### src/rtl/ram_arbiter.sv
// ram_arbiter: round-robin arbiter granting two requesters access to one shared RAM.
// Each access walks IDLE -> SERVE -> ACK; the RAM is driven only during SERVE.
`default_nettype none

module ram_arbiter #(
  parameter int DATA_W = 8,
  parameter int ADDR_W = 8
) (
  input  logic              clk,
  input  logic              rst,
  input  logic              req_a,
  input  logic              req_b,
  input  logic              we_a,
  input  logic              we_b,
  input  logic [ADDR_W-1:0] addr_a,
  input  logic [ADDR_W-1:0] addr_b,
  input  logic [DATA_W-1:0] wdata_a,
  input  logic [DATA_W-1:0] wdata_b,
  output logic              ack_a,
  output logic              ack_b,
  output logic [DATA_W-1:0] rdata_a,
  output logic [DATA_W-1:0] rdata_b,
  output logic [ADDR_W-1:0] ram_addr,
  output logic [DATA_W-1:0] ram_din,
  output logic              ram_sel,
  input  logic [DATA_W-1:0] ram_dout,
  output logic              busy,
  output logic              owner
);

  typedef enum logic [1:0] {
    IDLE  = 2'd0,
    SERVE = 2'd1,
    ACK   = 2'd2
  } state_t;

  state_t              state_q, state_d;
  logic                owner_q, owner_d;
  logic                last_owner_q, last_owner_d;
  logic [ADDR_W-1:0]   addr_hold_q;
  logic [DATA_W-1:0]   din_hold_q;
  logic [DATA_W-1:0]   rdata_a_q, rdata_b_q;

  logic                w_serve;
  logic                w_we;
  logic [ADDR_W-1:0]   w_addr;
  logic [DATA_W-1:0]   w_wdata;

  always_comb begin
    state_d      = state_q;
    owner_d      = owner_q;
    last_owner_d = last_owner_q;
    case (state_q)
      IDLE: begin
        // Contention goes to whoever did not win last time.
        if (req_a && req_b) begin
          owner_d      = ~last_owner_q;
          last_owner_d = ~last_owner_q;
          state_d      = SERVE;
        end else if (req_a) begin
          owner_d      = 1'b0;
          last_owner_d = 1'b0;
          state_d      = SERVE;
        end else if (req_b) begin
          owner_d      = 1'b1;
          last_owner_d = 1'b1;
          state_d      = SERVE;
        end
      end
      SERVE:   state_d = ACK;
      ACK:     state_d = IDLE;
      default: state_d = IDLE;
    endcase
  end

  always_ff @(posedge clk or posedge rst) begin
    if (rst) begin
      state_q      <= IDLE;
      owner_q      <= 1'b0;
      last_owner_q <= 1'b1;
    end else begin
      state_q      <= state_d;
      owner_q      <= owner_d;
      last_owner_q <= last_owner_d;
    end
  end

  assign w_serve = (state_q == SERVE);
  assign w_we    = owner_q ? we_b    : we_a;
  assign w_addr  = owner_q ? addr_b  : addr_a;
  assign w_wdata = owner_q ? wdata_b : wdata_a;

  // Address and data track the owner in SERVE and hold afterwards.
  always_ff @(posedge clk or posedge rst) begin
    if (rst) begin
      addr_hold_q <= '0;
      din_hold_q  <= '0;
      rdata_a_q   <= '0;
      rdata_b_q   <= '0;
    end else if (w_serve) begin
      addr_hold_q <= w_addr;
      din_hold_q  <= w_wdata;
      if (!w_we) begin
        if (owner_q) rdata_b_q <= ram_dout;
        else         rdata_a_q <= ram_dout;
      end
    end
  end

  assign ram_addr = w_serve ? w_addr  : addr_hold_q;
  assign ram_din  = w_serve ? w_wdata : din_hold_q;
  assign ram_sel  = w_serve & w_we;
  assign ack_a    = (state_q == ACK) & ~owner_q;
  assign ack_b    = (state_q == ACK) &  owner_q;
  assign busy     = (state_q != IDLE);
  assign owner    = owner_q;
  assign rdata_a  = rdata_a_q;
  assign rdata_b  = rdata_b_q;

endmodule

`default_nettype wire

### config.mk
export PLATFORM = ihp-sg13g2
export DESIGN_NAME = ram_arbiter
export DESIGN_NICKNAME = d
export VERILOG_FILES = /design/src/rtl/ram_arbiter.sv
export SDC_FILE = /design/constraint.sdc
export NUM_CORES = 1
export LEC_CHECK = 0
export ABC_AREA = 1
export BUFFER_PORTS_ARGS = -buffer_cell sg13g2_buf_2
export CAP_MARGIN = 20
export CORE_MARGIN = 25
export CORE_UTILIZATION = 48
export CTS_CLUSTER_DIAMETER = 120
export DETAILED_ROUTE_END_ITERATION = 7
export GPL_ROUTABILITY_DRIVEN = 0
export PLACE_DENSITY = 0.89
export SETUP_SLACK_MARGIN = 0.2
export SYNTH_ARGS = -nofsm -noshare
export SYNTH_HDL_FRONTEND = slang
export SYNTH_SLANG_ARGS = --single-unit
### constraint.sdc
create_clock -name clk -period 1.1 [get_ports clk]
set_input_delay 0.11 -clock clk [delete_from_list [all_inputs] [get_ports clk]]
set_output_delay 0.11 -clock clk [all_outputs]
set_load 0.05 [all_outputs]
---- After elaboration in Yosys (flattened, before gate mapping) ----
Index checks and enable logic that the tools add are counted.
operators by class
  eq/ne operators ......................... 3
  muxes and demuxes ....................... 12
  bitwise logic cells ..................... 6
  reductions and logical operators ........ 7
operators by type and width
  kind                                                             count
  8-bit 2-to-1 mux                                                 4
  2-bit 2-to-1 mux                                                 3
  3-bit AND reduction                                              2
  1-bit 2-to-1 mux                                                 4
  4-bit != test, second input constant                             1
  2-bit case mux with 2 select lines                               1
  1-bit AND                                                        3
  1-bit NOT                                                        3
  3-bit nonzero test                                               1
  2-bit by 1-bit == test with 1-bit output, second input constant  1
  2-bit == test, second input constant                             1
  2-bit zero test                                                  1
  2-bit AND reduction                                              1
  2-bit nonzero test                                               1
  1-bit logical AND                                                1
word-level totals
  bits in registers ....................... 36
  bits of input ports ..................... 46
  output and inout port bits .............. 37
  word-level logic and storage cells ...... 35

---- Logic depth before layout (Yosys ltp) ----
  word-level depth ........................ 4
  gate-level depth with buffers ........... 7

---- Worst setup path after synthesis ----
Ideal clock, no wire load.
  path type ............................... register to output
  from .................................... register owner_q (netlist: owner)
  to ...................................... output port ack_b
  arrival ................................. 1.137 ns
  slack ................................... -0.147 ns
  cell stages (with the launch flop) ...... 4
  buffers on the path ..................... 1
  cell sequence ........................... dfrbpq_1 inv_2 buf_1 nor3_1
between the ends
  word-level cells in the longest chain between the ends .. 1
RTL lines
  item                    line  RTL
  from (decl)             38    logic owner_q, owner_d;
  from (signal assigned)  83    owner_q <= owner_d;
  1-bit AND               114   assign ack_b = (state_q == ACK) & owner_q;
  to (decl)               20    output logic ack_b,
Every way passes these cells.

---- Final worst setup path ----
  from .................................... register state_q[0]
  to ...................................... register din_hold_q[3]
between the ends
  word-level cells in the longest chain between the ends .. 2
RTL lines
  item                                      line  RTL
  from (decl)                               37    state_t state_q, state_d;
  from (signal assigned)                    82    state_q <= state_d;
  2-bit by 1-bit == test with 1-bit output  88    assign w_serve = (state_q == SERVE);
  8-bit 2-to-1 mux                          --
  to (signal assigned)                      102   din_hold_q <= w_wdata;
  to (decl)                                 41    logic [DATA_W-1:0] din_hold_q;
Every way passes these cells.
A chain may end at the register's enable or synchronous reset.

==> metrics.md <==
| Metric | Value |
|---|---|
| Chip Width | ~130 µm |
| Drt drc | 0 |
| Hold EP | rdata_a[6] |
| Syn avg cell area | 14.5 µm² |
| Reg-to-Reg Start | state_q[0] |
| Die Area | between 15,000 and 20,000 µm² |
| RSZ-0062 raised after global routing | true |
| Num rows | 21 |
| Mapped Area | ~3200 µm² |
| Reg clk slew, reported paths | 0.04 ns |
| Min-Delay Path Class | in -> reg |
| Fin util | 79.7% |
| Most frequent cells in the layout | nand2_1 (79), buf_2 (68), nand2_2 (61) |
| Buffers on Ports | 82 |
| Slowest Stage Delay on Critical Path | roughly 0.20 ns |
| WHS Path Cells | 3 |
| CP Capture Type | register |
| Core area | approximately 6400 µm² |
| Crit path kind | reg -> reg |
| Initial antenna violation count | 0 |
| Initial Util | about 50% |
| Die Height | around 130 µm |
| DRT iter0 DRCs | 60 |
| Sequential share of the synthesized area | a little under three fifths |
| Final hold violations | 0 |
| Synth cell types | 13 |
| P_leak | approximately 140 nW |
| WL Metal4 | roughly 280 µm |
| Crit path buffers/inverters | 9 |
| Pins over their fanout limit | 0 |
| R2R cell count | 12 |
| Io pins | slightly above 80 |
| Total Wirelength | 8.98 mm |
| Total CTS buffers | 9 |
| Area grow syn2layout | 60.7% |
| Syn_nets | roughly 260 |
| Fraction of layout cells with a size suffix above 1 | 52.9% |
| ANT nets after route | 0 |
| Grt Metal3 use | between 10% and 20% |
| CTS Buffer Depth | 2 |
| CTS Hold Bufs | 0 |
| Vias in the first global route | between 1,500 and 2,000 |
| Relative max-transition margin | 91.6% |
| Total gr overflow | 0 |
| Arrival @ worst endpoint | 1.22 ns |
| Synth top area cells | dfrbpq_1 (56%), nand2_1 (32%), nand3_1 (4.9%), buf_4 (0.92%), nor2_1 (0.92%) |
| # setup viols final | 4 |
| Post-Synthesis Cells | 217 |
| First-pass GRT wire length | 12.5 mm |
| Top cell type's share of synthesized area | around 56% |
| HP Start | ram_dout[6] |
| Metal2 GRT Util | between 10% and 20% |
| Setup crit start kind | register |
| Failing checks | negative setup slack |
| GRT Util Overall | between 6 and 7% |
| Worst path cell trace | inv_2, nor2_2, buf_8, inv_8, buf_2, nand2_2, nand2_2, buf_1, buf_2, buf_1, buf_2, buf_1 |
| CTS tree | done |
| Clk root buf | buf_4 |
| FF+latch count, synth | 36 |
| Final worst-path cycle share | 101% |
| Clock sinks | 36 |
| Routed len/inst | between 20 and 30 µm |
| Skew-Pair Late Insertion Delay | roughly 0.22 ns |
| Vias/cell | ~5.3 |
| Status | finished, violations left |
| N_diodes | 0 |
| Cell taking the most area after synthesis | dfrbpq_1 |
| Count of final max-slew check failures | 0 |
| Power Density | between 1500 and 2000 nW/µm² |
| Metal4 GRT Util | 0% |
| Final WS setup | -0.0137 ns |
| N_taps | 0 |
| WL Metal2 | 4.92 mm |
| Maximum vdd drop | around 28 mV |
| Worst-case clock skew | 0.00244 ns |
| Top delay family on crit path | buffers and inverters |
| Tightest Pin Transition | 0.211 ns |
| # nets final | 387 |
| FF-to-FF End | din_hold_q[3] |
| Filler instances | 252 |
| Required time worst endpoint | roughly 1.2 ns |
| Max Cap Viol | 0 |
| Slowest stage cell, crit path | dfrbpq_2 |
| Fmax achieved | around 900 MHz |
| Minimum clock period | between 1 and 1.5 ns |
| Largest net degree at the start of global routing | 9 |
| Final Total Pwr | 8.11 mW |
| Vias | approximately 1,900 |
| DR WL Metal3 | between 3 and 4 mm |
| GRT busiest layer | Metal2 |
| Most common cell after layout, fill and taps aside | nand2_1 |
| R2R setup slack | -0.01 ns |
| DP Wirelength | ~6.4 mm |
| Synth warn | 1 |
| CTS H-tree depth | 3 |
| First-pass detailed-route iteration total | 4 |
| Worst-path fanout max | 6 |
==> through the flow <==
stage                     instance area (µm²)  std cells  worst slack, ns  hold slack (ns)  setup TNS (ns)
after floorplan                          3290        217            0.203            0.219               0
after global routing                     5070        346          -0.0926           0.0482           -1.12
after detailed placement                 4100        314           0.0615            0.279               0
after global placement                   4100        314            0.126            0.275               0
final                                    5070        346          -0.0137           0.0642         -0.0349
after CTS                                4780        342           0.0253           0.0645               0
==> cell type report <==
cell class	count	area (µm²)	share of cell area, %
Sequential cell	36	1770	34.9
Clock inverter	4	21.8	0.429
Clock buffer	12	152	3.01
Inverter	7	59.9	1.18
Multi-Input combinational cell	166	1500	29.5
Timing Repair Buffer	121	1570	31.0
==> sequential cells by signal, indices dropped and copies added (netlist names) <==
name          count
addr_hold_q       8
din_hold_q        8
rdata_a           8
rdata_b           8
state_q           2
last_owner_q      1
owner             1
==> per-layer routing <==
layer / vias to the layer above / part of all wire (%)
Metal1: 957 / -
Metal2: 841 / 55
Metal3: 52 / 42
Metal4: 0 / 3.1
Metal5: - / 0
==> how the worst max path moves through the flow <==
stage	start	to	slack (ns)	cells after the start
after floorplan	owner	addr_hold_q[0]	0.20	6
after global placement	state_q[0]	rdata_a[3]	0.13	7
after detailed placement	state_q[0]	rdata_a[6]	0.06	7
after CTS	state_q[0]	ram_sel	0.03	7
after global routing	state_q[0]	ram_addr[4]	-0.09	8
final	state_q[0]	din_hold_q[3]	-0.01	12
==> logic make-up (layout without fill, tap and decap cells) <==
kind of cell	Yosys count	after routing	share of synthesized area [%]
buffers and inverters	15	144	4.31
flip-flops	36	36	55.9
AND/OR/NAND/NOR	166	166	39.8
==> cells in the mapped netlist <==
cell / instances
nand2_1: 138
dfrbpq_1: 36
nand3_1: 17
inv_1: 5
nor2_1: 4
buf_2: 3
nor3_1: 3
buf_1: 2
buf_4: 2
inv_2: 2
nand2_2: 2
nor2_2: 2
buf_8: 1
==> repair_timing <==
item	in CTS	in global routing
setup endpoints to repair	33	38
setup buffers	12	4
pin swaps	6	6
gates resized for setup	67	47
==> where the power goes <==
| part | internal, mW | total, mW | switching [mW] |
|---|---|---|---|
| Clock | 0.341 | 0.650 | 0.309 |
| Combinational | 2.02 | 4.62 | 2.60 |
| Sequential | 2.62 | 2.84 | 0.224 |
| Total | 4.97 | 8.11 | 3.14 |
==> worst register-to-register path, stage delays in order, from the launching register on <==
cell and delay, ns:
dfrbpq_2 0.20, inv_2 0.03, nor2_2 0.11, buf_8 0.12
inv_8 0.04, buf_2 0.07, nand2_2 0.03, nand2_2 0.06
buf_1 0.08, buf_2 0.08, buf_1 0.06, buf_2 0.07
buf_1 0.06
Power figures use the tool's default switching activity.
